## src/rtl/instr_decode_queue.sv

```systemverilog
// instr_decode_queue: registered Tinker instruction decoder feeding a DEPTH-entry
// FIFO toward execute. Decodes at accept time, tags each record with an
// accept-order sequence number and closes intake after a halt.
module instr_decode_queue #(
  parameter int unsigned INSTR_W = 32,
  parameter int unsigned OP_W    = 5,
  parameter int unsigned REG_W   = 5,
  parameter int unsigned LIT_W   = 12,
  parameter int unsigned DATA_W  = 64,
  parameter int unsigned DEPTH   = 4,
  parameter int unsigned SEQ_W   = 8
) (
  input  logic                     clk,
  input  logic                     reset,
  input  logic                     flush,
  input  logic                     in_valid,
  output logic                     in_ready,
  input  logic [INSTR_W-1:0]       in_instr,
  output logic                     out_valid,
  input  logic                     out_ready,
  output logic [OP_W-1:0]          out_opcode,
  output logic [REG_W-1:0]         out_rd,
  output logic [REG_W-1:0]         out_rs,
  output logic [REG_W-1:0]         out_rt,
  output logic [DATA_W-1:0]        out_lit_zext,
  output logic [DATA_W-1:0]        out_lit_sext,
  output logic                     out_rt_passed,
  output logic                     out_halt,
  output logic                     out_illegal,
  output logic [SEQ_W-1:0]         out_seq,
  output logic [$clog2(DEPTH):0]   occupancy,
  output logic                     halted
);

  localparam int unsigned PTR_W  = $clog2(DEPTH);
  localparam int unsigned CNT_W  = PTR_W + 1;
  localparam int unsigned RD_LSB = INSTR_W - OP_W - REG_W;
  localparam int unsigned RS_LSB = RD_LSB - REG_W;
  localparam int unsigned RT_LSB = RS_LSB - REG_W;

  typedef struct packed {
    logic [OP_W-1:0]   opcode;
    logic [REG_W-1:0]  rd;
    logic [REG_W-1:0]  rs;
    logic [REG_W-1:0]  rt;
    logic [DATA_W-1:0] lit_zext;
    logic [DATA_W-1:0] lit_sext;
    logic              rt_passed;
    logic              halt;
    logic              illegal;
    logic [SEQ_W-1:0]  seq;
  } rec_t;

  rec_t             mem_q [DEPTH];
  rec_t             out_rec_q, out_rec_d;
  rec_t             dec;
  logic [PTR_W-1:0] head_q, head_d, tail_q, tail_d;
  logic [CNT_W-1:0] cnt_q, cnt_d;
  logic [SEQ_W-1:0] seq_q, seq_d;
  logic             halted_q, halted_d;
  logic             out_valid_q, out_valid_d;
  logic [LIT_W-1:0] lit;
  logic             full, push, pop;

  assign full     = (cnt_q == CNT_W'(DEPTH));
  assign in_ready = !reset && !full && !halted_q && !flush;
  assign push     = in_valid && in_ready;
  assign pop      = out_valid_q && out_ready && !flush;

  // Field extraction and flag derivation for the incoming word
  always_comb begin
    dec           = '0;
    lit           = in_instr[LIT_W-1:0];
    dec.opcode    = in_instr[INSTR_W-1 -: OP_W];
    dec.rd        = in_instr[RD_LSB +: REG_W];
    dec.rs        = in_instr[RS_LSB +: REG_W];
    dec.rt        = in_instr[RT_LSB +: REG_W];
    dec.lit_zext  = DATA_W'(lit);
    dec.lit_sext  = {{(DATA_W-LIT_W){lit[LIT_W-1]}}, lit};
    case (dec.opcode)
      OP_W'(5'h05), OP_W'(5'h07), OP_W'(5'h0A), OP_W'(5'h10),
      OP_W'(5'h12), OP_W'(5'h13), OP_W'(5'h19), OP_W'(5'h1B):
        dec.rt_passed = 1'b0;
      default:
        dec.rt_passed = 1'b1;
    endcase
    dec.halt      = (dec.opcode == OP_W'(5'h0F)) && (lit == '0);
    dec.illegal   = (dec.opcode > OP_W'(5'h1D));
    dec.seq       = seq_q;
  end

  // Next-state for pointers, counters, halt latch and the registered head record
  always_comb begin
    head_d      = head_q;
    tail_d      = tail_q;
    cnt_d       = cnt_q;
    seq_d       = seq_q;
    halted_d    = halted_q;
    out_valid_d = out_valid_q;
    out_rec_d   = out_rec_q;
    if (flush) begin
      head_d      = '0;
      tail_d      = '0;
      cnt_d       = '0;
      halted_d    = 1'b0;
      out_valid_d = 1'b0;
    end else begin
      if (push) begin
        tail_d = tail_q + PTR_W'(1);
        seq_d  = seq_q + SEQ_W'(1);
        if (dec.halt) halted_d = 1'b1;
      end
      if (pop) head_d = head_q + PTR_W'(1);
      cnt_d       = cnt_q + CNT_W'(push) - CNT_W'(pop);
      out_valid_d = (cnt_d != '0);
      // New head is the incoming word when it lands on the head slot
      if (cnt_d != '0) begin
        if (push && (tail_q == head_d)) out_rec_d = dec;
        else                            out_rec_d = mem_q[head_d];
      end
    end
  end

  // State registers
  always_ff @(posedge clk or posedge reset) begin
    if (reset) begin
      head_q      <= '0;
      tail_q      <= '0;
      cnt_q       <= '0;
      seq_q       <= '0;
      halted_q    <= 1'b0;
      out_valid_q <= 1'b0;
      out_rec_q   <= '0;
    end else begin
      head_q      <= head_d;
      tail_q      <= tail_d;
      cnt_q       <= cnt_d;
      seq_q       <= seq_d;
      halted_q    <= halted_d;
      out_valid_q <= out_valid_d;
      out_rec_q   <= out_rec_d;
    end
  end

  // FIFO storage, written at the tail on accept
  always_ff @(posedge clk or posedge reset) begin
    if (reset) begin
      for (int i = 0; i < int'(DEPTH); i++) mem_q[i] <= '0;
    end else if (push) begin
      mem_q[tail_q] <= dec;
    end
  end

  assign out_valid     = out_valid_q;
  assign out_opcode    = out_rec_q.opcode;
  assign out_rd        = out_rec_q.rd;
  assign out_rs        = out_rec_q.rs;
  assign out_rt        = out_rec_q.rt;
  assign out_lit_zext  = out_rec_q.lit_zext;
  assign out_lit_sext  = out_rec_q.lit_sext;
  assign out_rt_passed = out_rec_q.rt_passed;
  assign out_halt      = out_rec_q.halt;
  assign out_illegal   = out_rec_q.illegal;
  assign out_seq       = out_rec_q.seq;
  assign occupancy     = cnt_q;
  assign halted        = halted_q;

endmodule

```

## config.mk

```make
export PLATFORM = asap7
export DESIGN_NAME = instr_decode_queue
export DESIGN_NICKNAME = d
export VERILOG_FILES = /design/src/rtl/instr_decode_queue.sv
export SDC_FILE = /design/constraint.sdc
export NUM_CORES = 1
export LEC_CHECK = 0
export BUFFER_PORTS_ARGS = -buffer_cell BUFx3_ASAP7_75t_R
export CELL_PAD_IN_SITES_DETAIL_PLACEMENT = 0
export CELL_PAD_IN_SITES_GLOBAL_PLACEMENT = 2
export CORE_MARGIN = 1
export CORE_UTILIZATION = 25
export CORNER = TC
export DETAILED_ROUTE_END_ITERATION = 6
export MAX_ROUTING_LAYER = M5
export PLACE_DENSITY_LB_ADDON = 0.1
export RECOVER_POWER = 50
export SLEW_MARGIN = 10
export SYNTH_ARGS = -nofsm -noshare
export SYNTH_HDL_FRONTEND = slang
export SYNTH_SLANG_ARGS = --single-unit
```

## constraint.sdc

```tcl
# times in ps, capacitances in fF
create_clock -name clk -period 710 [get_ports clk]
set_input_delay 142 -clock clk [delete_from_list [all_inputs] [get_ports clk]]
set_output_delay 142 -clock clk [all_outputs]
set_load 2 [all_outputs]
```

# Word-level counts from Yosys, hierarchy flattened
# Memories as Yosys holds them, arrays and structs flattened.
# Cells that the tools add are included.
# word_totals
out_inout_bits,165
mem_bits_ro,32
inputBits,37
memories,1
reg_bits,812
# classes
add_sub_neg,5
n_bitwise,3
reduce_logical,20
n_mux,17
magnitude_cmp,4
eq_ne,3
# memory_table
memory,words,width,rd,rd_ports_with_merged_regs,wr,line_no,text
(no name shown),32,1,1,0,0,80,case (dec.opcode)
# ops
op,n
bitwise mux 636 bit,1
2-to-1 mux 159 bit,4
binary-select mux 159 bit (select 2 bit),1
demux 159 bit (select 2 bit),1
zero test 12 bit,1
2-to-1 mux 2 bit,5
logical AND 1 bit,9
"adder 8 x 1 -> 8 bit, second input constant",1
"greater-or-equal comparator 3 bit, second input constant",2
inverter 2 -> 3 bit,2
AND reduction 2 bit,3
"== test 5 x 4 -> 1 bit, second input constant",1
"> comparator 5 bit, second input constant",1
"adder 2 x 1 -> 2 bit, second input constant",2
zero test 1 bit,4
2-to-1 mux 1 bit,4
nonzero test 2 bit,2
adder 3 x 1 -> 3 bit,1
"== test 3 bit, second input constant",1
"less-than comparator 3 x 1 -> 1 bit, second input constant",1
2-to-1 mux 3 bit,1
nonzero test 3 bit,1
subtractor 3 x 1 -> 3 bit,1
== test 2 bit,1
inverter 1 bit,1

# Depth between registers and ports, before layout
# Gate-level depths: netlist of the first run.
# depth
ltp_word,10
depth_mapped,17
mapped_depth_nobuf,13

# Worst setup path after synthesis of the first run
# Ideal clock, no wire load.
# synth_timing
path_kind,input-to-reg
startpoint,in flush
endpoint,reg out_rec_q (netlist bit out_seq[5])
cell_stages,17
setup_slack_ps,125.1
arrival_ps,556.3
setup_time_ps,28.6
n_path_buf,5
t_required_ps,681.4
path_cell_list,BUFx6f NOR2x1 OA211x2 BUFx6f NAND2x2 BUFx6f XNOR2x2 AND2x2 FAx1 XNOR2x2 XNOR2x2 AO21x1 OA31x2 BUFx3 BUFx2 AO21x1 OAI22x1
# synth_between
elab_cells_between_ends,18
cone_classes,2 x add/sub; 1 x eq/ne; 6 x mux; 2 x bitwise; 7 x reduce/logical
# synth_rtl
element,line_no,text
start: declaration,15,"input logic flush,"
zero test 1 bit (*),66,assign in_ready = !reset && !full && !halted_q && !flush;
logical AND 1 bit (*),66,
net in_ready,17,"output logic in_ready,"
logical AND 1 bit (*),67,assign push = in_valid && in_ready;
adder 3 x 1 -> 3 bit,114,cnt_d = cnt_q + CNT_W'(push) - CNT_W'(pop);
subtractor 3 x 1 -> 3 bit,114,
nonzero test 3 bit,117,if (cnt_d != '0) begin
AND reduction 2 bit (no line),--,
end signal: assignment,141,out_rec_q <= out_rec_d;
end: declaration,55,"rec_t out_rec_q, out_rec_d;"
# Mark *: on every way through the listed nets, which the timed path passes. The rest lies on a longest branch. The select of a mux whose other input is x is not followed.
# A chain may end at the register's enable or synchronous reset.

# Final worst setup path of the first run
# layout_timing
startpoint,in flush
endpoint,reg out_rec_q (netlist bit out_lit_zext[3])
# layout_between
elab_chain_len,9
elab_cells_between_ends,18
cone_classes,2 x add/sub; 1 x eq/ne; 6 x mux; 2 x bitwise; 7 x reduce/logical
# layout_lines
element
"parallel branches: the longest is 9 deep, another holds adder 3 x 1 -> 3 bit"
# Parallel ways; which one is timed is not known. The select of a mux whose other input is x is not followed.

==> summary.txt, run 1 <==
STA
  • Finish-stage setup viols: 0
  • Period minus WS final: 572 ps
  • Clock skew: 9.34 ps
  • Setup_tns: 0 ps
  • Slew margin rel.: -28.9%
  • Final period util: 80.6%
  • Slew @ Worst Pin: 413 ps
  • Fin. max-slew vios: about 200
  • Max frequency: 1750 MHz
  • Final Hold Fails: 0
  • RSZ-0062 raised after global routing: false

Hold path
  • Sink of the worst hold path: mem_q[4]$_DFFE_PP0P_
  • Min-delay worst type: flop to flop
  • Hold path depth: 1
  • Hold Path Origin: mem_q[4]$_DFFE_PP0P_

Route
  • Routed Antenna Nets: 0
  • Routed via count: 12,400
  • Top sig layer: M5
  • Final wirelength: 5050 um
  • Drt pass-1 iters: 4
  • DRT M2 WL: 2230 um
  • Drt wl/cell: ~2.9 um
  • DRT iter0 DRCs: 267
  • M3 wire length: between 2000 and 2500 um
  • Post-route DRC violation count: 0
  • Via density: 7.10
  • M4 routed WL: roughly 230 um

Setup path
  • RR Startpoint: occupancy[1]$_DFF_PP0_
  • CP endpoint kind: flop
  • Worst Reg2Reg Path Length in Cells: 14
  • Worst r2r dst: out_lit_zext[3]$_DFFE_PP0P_
  • CP arrival: between 600 and 700 ps
  • Worst setup SP type: input port
  • Setup Crit Path Kind: input port to flop
  • R2R setup slack: about 140 ps
  • CP max FO: 24
  • Worst endpoint required time: 768 ps

Floorplan
  • Die area: about 840 sq um
  • Initial Util: roughly 25%
  • Die Width: 29.0 um
  • Core Area: roughly 720 sq um
  • FP Rows: 99
  • Top Ports: 202
  • DIE HEIGHT: just under 30 um

Synth
  • Post-synth cell types: 37
  • Async S/R FF share, synth: 100%
  • Seq/Total Area, Yosys: around half
  • Mapped Cells: roughly 1,200
  • Post-synth top flop: DFFASRHQNx1
  • Post-synthesis cell area: 183 sq um
  • Ys Warns: 1
  • Avg Cell Area, Syn: ~0.15 sq um
  • Register bit total from synthesis: 232

Clock tree
  • CTS tree: done
  • Root buf cell: BUFx8
  • H-tree depth: 1
  • Clock Latency Late Sink: 89 ps
  • Sink Count: 232
  • Worst-path clk slew: 17 ps
  • Clock tree buffer depth: 3
  • Cts hold-fix bufs: 0
  • Resized Gates After CTS: 0
  • TritonCTS buffer count: 17
  • Setup bufs post-CTS: 0

Placement
  • Final HPWL DP: a little under 3000 um
  • Port bufs: around 150
  • Cells after DPL: 1,710
  • Final Wtd Congestion: 0.558

Global route
  • Largest net degree at the start of global routing: 118
  • Vias in the first global route: 11,100
  • First-pass GRT wire length: 7240 um
  • Global route total overflow: 0
  • All-Layer GR Usage: between 9 and 10%

Power and ir drop
  • Sequential share of power: 38.4%
  • Clock power frac: 20.9%
  • LEAKAGE: 0.155 uW
  • Sw Ratio: between 30% and 40%
  • Net Sw Power: 564 uW
  • Maximum VDD drop: 3.26 mV
  • Comb power frac: 40.7%
  • Internal Power: 1060 uW
  • Power Dens Cells: 7820 nW/um^2

Layout
  • Share of cells above drive strength 1: 33.2%
  • Inserted Diodes: 0
  • Cell Count, Final, Fillers Out: 1,741
  • FILL cells: 3,420
  • Sequential Area: 87.9 sq um
  • Layout net count: 1,521
  • Area of the multi-input gates: 75.8 sq um
  • Commonest non-fill, non-tap cells in the layout: 232 x DFFASRHQNx1, 232 x TIEHIx1, 139 x NAND2x1
  • Area delta synth->final: 13.4%

Flow run
  • # Max-Cap Violations: 0

Status
  • Status: complete, but fails checks
  • Failing checks: max-slew violations
power groups by stage:
| stage | Sequential, uW | Clock [uW] | Combinational, uW |
|---|---|---|---|
| after detailed placement | 634 | 0 | 674 |
| after global placement | 634 | 0 | 671 |
| after CTS | 625 | 348 | 676 |
| after floorplan | 613 | 0 | 549 |
| final | 623 | 339 | 659 |
| after global routing | 632 | 359 | 696 |
worst max-delay path, cell delays in order:
cell and delay [ps]:
BUFx3 24, NOR2x1 15, OA211x2 46, NAND2x1 51
XNOR2x2 49, AND2x2 21, FAx1 22, XNOR2x2 42
XNOR2x2 28, AO21x1 21, OA31x2 31, INVx3 24
BUFx6f 37, OAI21x1 24, OAI22x1 20
Yosys cell counts (2+ instances only):
cell / n / area share [%]
AO32x1: 20 / 1.3
BUFx6f: 4 / 0.32
NAND2x1: 138 / 6.6
AO21x1: 70 / 3.4
BUFx2: 180 / 7.2
NOR2x1: 18 / 0.86
OA211x2: 23 / 1.5
OAI22x1: 21 / 1.7
OA22x2: 21 / 1.7
OR3x1: 8 / 0.38
OA21x2: 134 / 7.5
AOI21x1: 33 / 2.1
AO22x1: 22 / 1.6
AO221x1: 23 / 1.8
OR5x1: 2 / 0.13
AOI211x1: 21 / 2.0
NAND2x2: 2 / 0.16
AND3x1: 13 / 0.62
DFFASRHQNx1: 232 / 48
BUFx4f: 5 / 0.32
OR4x1: 10 / 0.56
XOR2x2: 6 / 0.53
OAI21x1: 17 / 1.1
AND4x1: 3 / 0.17
AND2x2: 98 / 4.7
BUFx3: 21 / 1.0
XNOR2x2: 8 / 0.70
INVx1: 59 / 1.4
worst max-delay path by stage:
stage | from | end | slack, ps | cells past startpoint
floorplan | flush | out_seq[5]$_DFFE_PP0P_ | 125 | 17
global placement | flush | out_lit_zext[3]$_DFFE_PP0P_ | 82 | 15
detailed placement | flush | out_lit_zext[2]$_DFFE_PP0P_ | 81 | 15
CTS | occupancy[1]$_DFF_PP0_ | out_lit_zext[2]$_DFFE_PP0P_ | 169 | 14
global route | reset | mem_q[617]$_DFFE_PP0P_ | 116 | 5
finish | flush | out_lit_zext[3]$_DFFE_PP0P_ | 138 | 15
layer usage:
layer | global-route usage (%) | vias up
M7 | - | -
M6 | - | 0
M5 | 1.43 | 0
M4 | 1.16 | 151
M3 | 14.3 | 540
M2 | 17.5 | 7368
M1 | - | 4295
metrics by stage:
step	hold slack, ps	setup slack (ps)	power, uW	util [%]	cell area, sq um
6_report	56.3	138	1620	28.7	207
3_5_place_dp	57.4	80.7	1310	27.9	201
2_1_floorplan	55.0	125	1160	-	195
4_1_cts	57.2	169	1650	28.8	208
3_3_place_gp	56.8	81.5	1310	27.9	201
5_1_grt	58.5	116	1690	28.7	207
cell type report:
class                      count  area share [%]
sequential                   232            42.4
multi-input combinational    717            36.6
timing repair buffer         171            6.99
tie                          284            5.99
tap                          248            3.49
clock buffer                  27            3.06
inverter                      60            1.29
clock inverter                 2           0.162
logic make-up (layout without fill, tap and decap cells):
| kind of cell | after synthesis | in the layout | share of synthesized area, % |
|---|---|---|---|
| other | 2 | 284 | 0.0479 |
| adder cells (fa/ha/maj) | 1 | 1 | 0.112 |
| flip-flops | 232 | 232 | 48.1 |
| AND/OR/NAND/NOR | 294 | 294 | 14.3 |
| buffers and inverters | 270 | 260 | 10.3 |
| XOR/XNOR | 14 | 14 | 1.23 |
| AO/OA/AOI/OAI | 408 | 408 | 25.9 |
sequential cells by signal (all words and copies together) (netlist names), 2 cells and up:
register	cells
mem_q	172
out_lit_zext	12
out_seq	8
seq_q	8
out_opcode	5
out_rd	5
out_rs	5
out_rt	5
occupancy	3
head_q	2
tail_q	2
Power figures use the tool's default switching activity.
==> inputs of run 2 (changes only) <==
==> constraint.sdc (replaced) <==
# times in ps, capacitances in fF
create_clock -name clk -period 542 [get_ports clk]
set_input_delay 108.4 -clock clk [delete_from_list [all_inputs] [get_ports clk]]
set_output_delay 108.4 -clock clk [all_outputs]
set_load 2 [all_outputs]
==> summary.txt, run 2 (same netlist as run 1, synthesis figures left out) <==
Layout
  • Inserted Diodes: 0 (unchanged)
  • Area delta synth->final: 14.7%
  • Final instance area: 210 sq um (+1.1%)
  • Layout net count: 1,540 (+1.2%)
  • Largest Register: mem_q
  • Share of cells above drive strength 1: 34.3% (+1.0 points)
  • FILL cells: 3,454 (+0.99%)
  • Largest register FFs: 172 (unchanged)
  • Commonest non-fill, non-tap cells in the layout: 232 x DFFASRHQNx1, 232 x TIEHIx1, 139 x NAND2x1

Clock tree
  • CTS tree: done
  • H-tree depth: 1 (unchanged)
  • Clock tree buffer depth: 3 (unchanged)
  • TritonCTS buffer count: 17 (unchanged)
  • Resized Gates After CTS: 0 (unchanged)
  • Setup bufs post-CTS: 0 (unchanged)
  • Root buf cell: BUFx8
  • Sink Count: 232 (unchanged)
  • Clock Latency Late Sink: 87 ps (-2 ps)
  • Cts hold-fix bufs: 0 (unchanged)
  • Worst-path clk slew: 16 ps (about the same)

Setup path
  • CP max stage delay: 72 ps (+22 ps)
  • R2R setup slack: 57 ps (-82 ps)
  • Most used cell, CP: NAND2x1
  • CP arrival: 546 ps (-85 ps)
  • Slowest-stage cell, CP: DFFASRHQNx1
  • Setup Crit Path Kind: flop to flop
  • CP max FO: 14 (-42%)
  • CP delay by family, top: compound AO/OA/AOI/OAI gates
  • Worst Reg2Reg Path Length in Cells: 14 (unchanged)
  • Worst setup SP type: flop
  • RR Startpoint: occupancy[0]$_DFF_PP0_
  • Worst r2r dst: out_lit_zext[5]$_DFFE_PP0P_
  • Worst endpoint required time: 602 ps (-166 ps)
  • Crit path cell chain: NAND2x1 -> OA211x2 -> NAND2x1 -> BUFx2 -> NAND2x1 -> FAx1 -> XNOR2x2 -> XNOR2x2 -> AO21x1 -> OA31x2 -> INVx3 -> BUFx6f -> OAI21x1 -> OAI22x1
  • WP buf/inv: 3 (unchanged)
  • CP endpoint kind: flop
  • Crit. path cell count: 14 (-1)

STA
  • Slew @ Worst Pin: 480 ps (+67.8 ps)
  • Clock skew: 9.15 ps (-0.186 ps)
  • Fin. max-slew vios: 88 (-55%)
  • RSZ-0062 raised after global routing: false
  • Period minus WS final: 485 ps
  • Max frequency: 2060 MHz
  • Finish-stage setup viols: 0 (unchanged)
  • Hold_ws: 37.2 ps (-19.1 ps)
  • Final Hold Fails: 0 (unchanged)
  • Final period util: 89.6%
  • Slew margin rel.: -50.1% (-21 points)

Route
  • DRT iter0 DRCs: 254 (-4.9%)
  • Drt wl/cell: 2.90 um (-0.24%)
  • Drt pass-1 iters: 4 (unchanged)
  • Routed Antenna Nets: 0 (unchanged)
  • Post-route DRC violation count: 0 (unchanged)
  • Via density: 7.04 (-0.79%)
  • Routed via count: 12,400 (+0.29%)
  • Final wirelength: 5100 um (+0.85%)

Hold path
  • Sink of the worst hold path: occupancy[2]$_DFF_PP0_
  • Hold path depth: 2 (+1)
  • Hold Path Origin: flush
  • Min-delay worst type: input port to flop

Floorplan
  • Die area: 843 sq um (unchanged)
  • Top Ports: 202 (unchanged)
  • Initial Util: 25.3% (unchanged)
  • DIE HEIGHT: 29.0 um (unchanged)
  • Core Area: 722 sq um (unchanged)
  • Die Width: 29.0 um (unchanged)
  • FP Rows: 99 (unchanged)

Placement
  • Dpl cell area: 204 sq um (+1.1%)
  • Final Wtd Congestion: 0.565 (+1.2%)
  • Port bufs: 149 (unchanged)
  • Final HPWL DP: 3130 um (+5.0%)

Global route
  • Largest net degree at the start of global routing: 88 (-25%)
  • All-Layer GR Usage: 9.29% (+0.12 points)
  • Vias in the first global route: 11,200 (+0.83%)
  • First-pass GRT wire length: 7320 um (+1.0%)
  • Global route total overflow: 0 (unchanged)

Power and ir drop
  • Maximum VDD drop: 2.61 mV (-20%)
  • Power Dens Cells: 10,100 nW/um^2 (+29%)
  • LEAKAGE: 0.159 uW (+2.8%)

Status
  • Failing checks: max-slew violations
  • Status: complete, but fails checks

Flow run
  • # Max-Cap Violations: 0 (unchanged)
[run 2: changes by cell type in the layout (fill, tap and decap cells not counted), sizes merged]
cell | before | now
BUF | 198 | 214
CKINVDC | 0 | 1
INV | 62 | 64
[run 2: power breakdown]
part	internal, uW	switching (uW)
combinational	437	427
clock	241	199
sequential	703	114
total	1380	740
[run 2: cell type report]
class,count,area (sq um),area share [%]
flip-flops and latches,232,87.9,42.0
multi-input cells,717,75.9,36.2
repair buffers,190,16.5,7.88
tie cells,284,12.4,5.93
well taps,248,7.23,3.45
clock buffers,24,6.17,2.94
inverters,60,2.68,1.28
clock inverters,5,0.671,0.320
[run 2: how the worst max path moves through the flow]
stage	end	startpoint
after global placement	out_lit_zext[5]$_DFFE_PP0P_	reset
after detailed placement	out_lit_zext[5]$_DFFE_PP0P_	reset
after global routing	out_lit_zext[9]$_DFFE_PP0P_	occupancy[0]$_DFF_PP0_
after CTS	out_lit_zext[5]$_DFFE_PP0P_	out_valid$_DFF_PP0_
final	out_lit_zext[5]$_DFFE_PP0P_	occupancy[0]$_DFF_PP0_
after floorplan	out_seq[5]$_DFFE_PP0P_	flush
[run 2: stage by stage]
step	TNS (ps)	power [uW]	cells	utilization [%]	worst slack [ps]
floorplan	-28.4	1530	1503	-	-2.07
global placement	0	1720	1731	28.2	2.76
detailed placement	0	1720	1731	28.2	3.30
CTS	0	2170	1760	29.2	63.0
global route	0	2210	1760	29.0	35.5
finish	0	2120	1760	29.0	56.6
[run 2: routing by layer]
metal	wire length, um	GRT usage (%)
M2	2260	18.1
M3	2370	13.8
M4	282	1.47
M5	179	1.61
M6	0	-
M7	0	-
==> inputs of run 3 (changes only) <==
--- a/config.mk
+++ b/config.mk
@@ -11,6 +11,7 @@
 export CORE_MARGIN = 1
 export CORE_UTILIZATION = 25
 export CORNER = TC
+export CTS_BUF_LIST = BUFx16f_ASAP7_75t_R
 export DETAILED_ROUTE_END_ITERATION = 6
 export MAX_ROUTING_LAYER = M5
 export PLACE_DENSITY_LB_ADDON = 0.1
==> summary.txt, run 3 (same netlist as run 1, synthesis figures left out) <==
Layout
  • Finished Core Util: 29.0% (-0.050 points)
  • Largest register FFs: 172 (unchanged)
  • Area of the multi-input gates: 75.9 sq um (unchanged)
  • Largest Register: mem_q
  • Share of cells above drive strength 1: 34.2% (-0.066 points)
  • Area delta synth->final: 14.5%
  • Commonest non-fill, non-tap cells in the layout: 232 x DFFASRHQNx1, 232 x TIEHIx1, 139 x NAND2x1
  • Layout net count: 1,540 (unchanged)
  • Sequential Area: 87.9 sq um (unchanged)
  • Inserted Diodes: 0 (unchanged)
  • FILL cells: 3,467 (+0.38%)

Power and ir drop
  • Power Dens Cells: 10,100 nW/um^2 (-0.48%)
  • Maximum VDD drop: 2.60 mV (-0.50%)
  • LEAKAGE: 0.159 uW (-0.31%)

Global route
  • Largest net degree at the start of global routing: 88 (unchanged)
  • Global route total overflow: 0 (unchanged)
  • All-Layer GR Usage: 9.29% (about the same)
  • First-pass GRT wire length: 7310 um (about the same)
  • Vias in the first global route: 11,200 (-0.062%)

STA
  • Fin worst setup slack: 57.4 ps (+0.800 ps)
  • Period minus WS final: 485 ps (-0.800 ps)
  • Clock skew: 8.00 ps (-1.15 ps)
  • Slew margin rel.: -46.3% (+3.8 points)
  • Slew @ Worst Pin: 468 ps (-12.2 ps)
  • RSZ-0062 raised after global routing: false
  • Max frequency: 2060 MHz (+0.17%)
  • Final period util: 89.4% (-0.15 points)
  • Final Hold Fails: 0 (unchanged)
  • Finish-stage setup viols: 0 (unchanged)
  • Fin. max-slew vios: 88 (unchanged)

Setup path
  • Worst setup SP type: flop
  • CP max FO: 14 (unchanged)
  • RR Startpoint: occupancy[0]$_DFF_PP0_
  • CP arrival: 531 ps (-15 ps)
  • Setup crit end: out_lit_zext[5]$_DFFE_PP0P_
  • CP endpoint kind: flop
  • R2R setup slack: 57 ps (about the same)
  • Worst Reg2Reg Path Length in Cells: 14 (unchanged)
  • Critical Path Source: occupancy[0]$_DFF_PP0_
  • Worst r2r dst: out_lit_zext[5]$_DFFE_PP0P_
  • Worst endpoint required time: 588 ps (-14 ps)
  • Setup Crit Path Kind: flop to flop

Flow run
  • # Max-Cap Violations: 0 (unchanged)

Placement
  • Final Wtd Congestion: 0.565 (unchanged)
  • Final HPWL DP: 3130 um (unchanged)
  • Port bufs: 149 (unchanged)
  • Place WS: 3.30 ps (unchanged)

Clock tree
  • Resized Gates After CTS: 0 (unchanged)
  • Cts hold-fix bufs: 0 (unchanged)
  • Worst-path clk slew: 16 ps (about the same)
  • Clock tree buffer depth: 3 (unchanged)
  • Root buf cell: BUFx16f
  • Sink Count: 232 (unchanged)
  • CTS tree: done
  • TritonCTS buffer count: 17 (unchanged)
  • Setup bufs post-CTS: 0 (unchanged)
  • H-tree depth: 1 (unchanged)
  • Clock Latency Late Sink: 72 ps (-16 ps)

Floorplan
  • FP Rows: 99 (unchanged)
  • Core Area: 722 sq um (unchanged)
  • Die area: 843 sq um (unchanged)
  • Die Width: 29.0 um (unchanged)
  • Initial Util: 25.3% (unchanged)
  • DIE HEIGHT: 29.0 um (unchanged)
  • Top Ports: 202 (unchanged)

Status
  • Status: complete, but fails checks
  • Failing checks: max-slew violations

Route
  • Routed Antenna Nets: 0 (unchanged)
  • Via density: 7.02 (-0.26%)
  • Post-route DRC violation count: 0 (unchanged)
  • Routed via count: 12,400 (-0.26%)
  • Drt pass-1 iters: 4 (unchanged)
  • Drt wl/cell: 2.89 um (-0.12%)
  • DRT iter0 DRCs: 271 (+6.7%)
  • Final wirelength: 5090 um (-0.12%)

Hold path
  • Min-delay worst type: input port to flop
  • Hold path depth: 2 (unchanged)
## run 3: where the power goes
group	internal, uW	switching [uW]
clock network	224	203
registers	703	114
logic	436	427
total	1360	744
## run 3: worst max-delay path, cell delays in order, from the launching register on
cell         delay (ps)
DFFASRHQNx1          72
NAND2x1              22
OA211x2              31
NAND2x1              13
BUFx2                34
NAND2x1              27
FAx1                 25
XNOR2x2              34
XNOR2x2              37
AO21x1               21
OA31x2               32
INVx3                28
BUFx6f               35
OAI21x1              19
OAI22x1              17
## run 3: stage by stage
stage | total power (uW) | area (sq um) | std cells | hold slack (ps) | TNS, ps
global route | 2200 | 209 | 1760 | 48.1 | 0
detailed placement | 1720 | 204 | 1731 | 57.2 | 0
finish | 2110 | 209 | 1760 | 53.2 | 0
floorplan | 1530 | 195 | 1503 | 55.0 | -28.4
CTS | 2160 | 210 | 1760 | 47.0 | 0
global placement | 1720 | 204 | 1731 | 56.8 | 0
## run 3: area by class of cell
class                      instances  share of cell area, %
tap                              248                   3.46
sequential                       232                   42.0
tie                              284                   5.94
timing repair buffer             190                   7.87
clock buffer                      17                   2.61
inverter                          60                   1.28
multi-input combinational        717                   36.3
clock inverter                    12                  0.509
## run 3: worst min path at each step
stage                                startpoint                          end
floorplan           out_lit_zext[3]$_DFFE_PP0P_  out_lit_zext[3]$_DFFE_PP0P_
global placement         mem_q[162]$_DFFE_PP0P_       mem_q[162]$_DFFE_PP0P_
detailed placement       mem_q[325]$_DFFE_PP0P_       mem_q[325]$_DFFE_PP0P_
CTS                                       flush       occupancy[2]$_DFF_PP0_
global route                              flush       occupancy[2]$_DFF_PP0_
finish                                    flush       occupancy[2]$_DFF_PP0_
## run 3: metal layers
| layer | share of wire [%] | global-route usage [%] | wire length (um) | vias to the layer above |
|---|---|---|---|---|
| M1 | - | - | - | 4333 |
| M2 | 44 | 18.0 | 2260 | 7316 |
| M3 | 47 | 13.8 | 2380 | 559 |
| M4 | 5.4 | 1.47 | 275 | 150 |
| M5 | 3.5 | 1.61 | 176 | 0 |
| M6 | 0 | - | 0 | 0 |
| M7 | 0 | - | 0 | - |
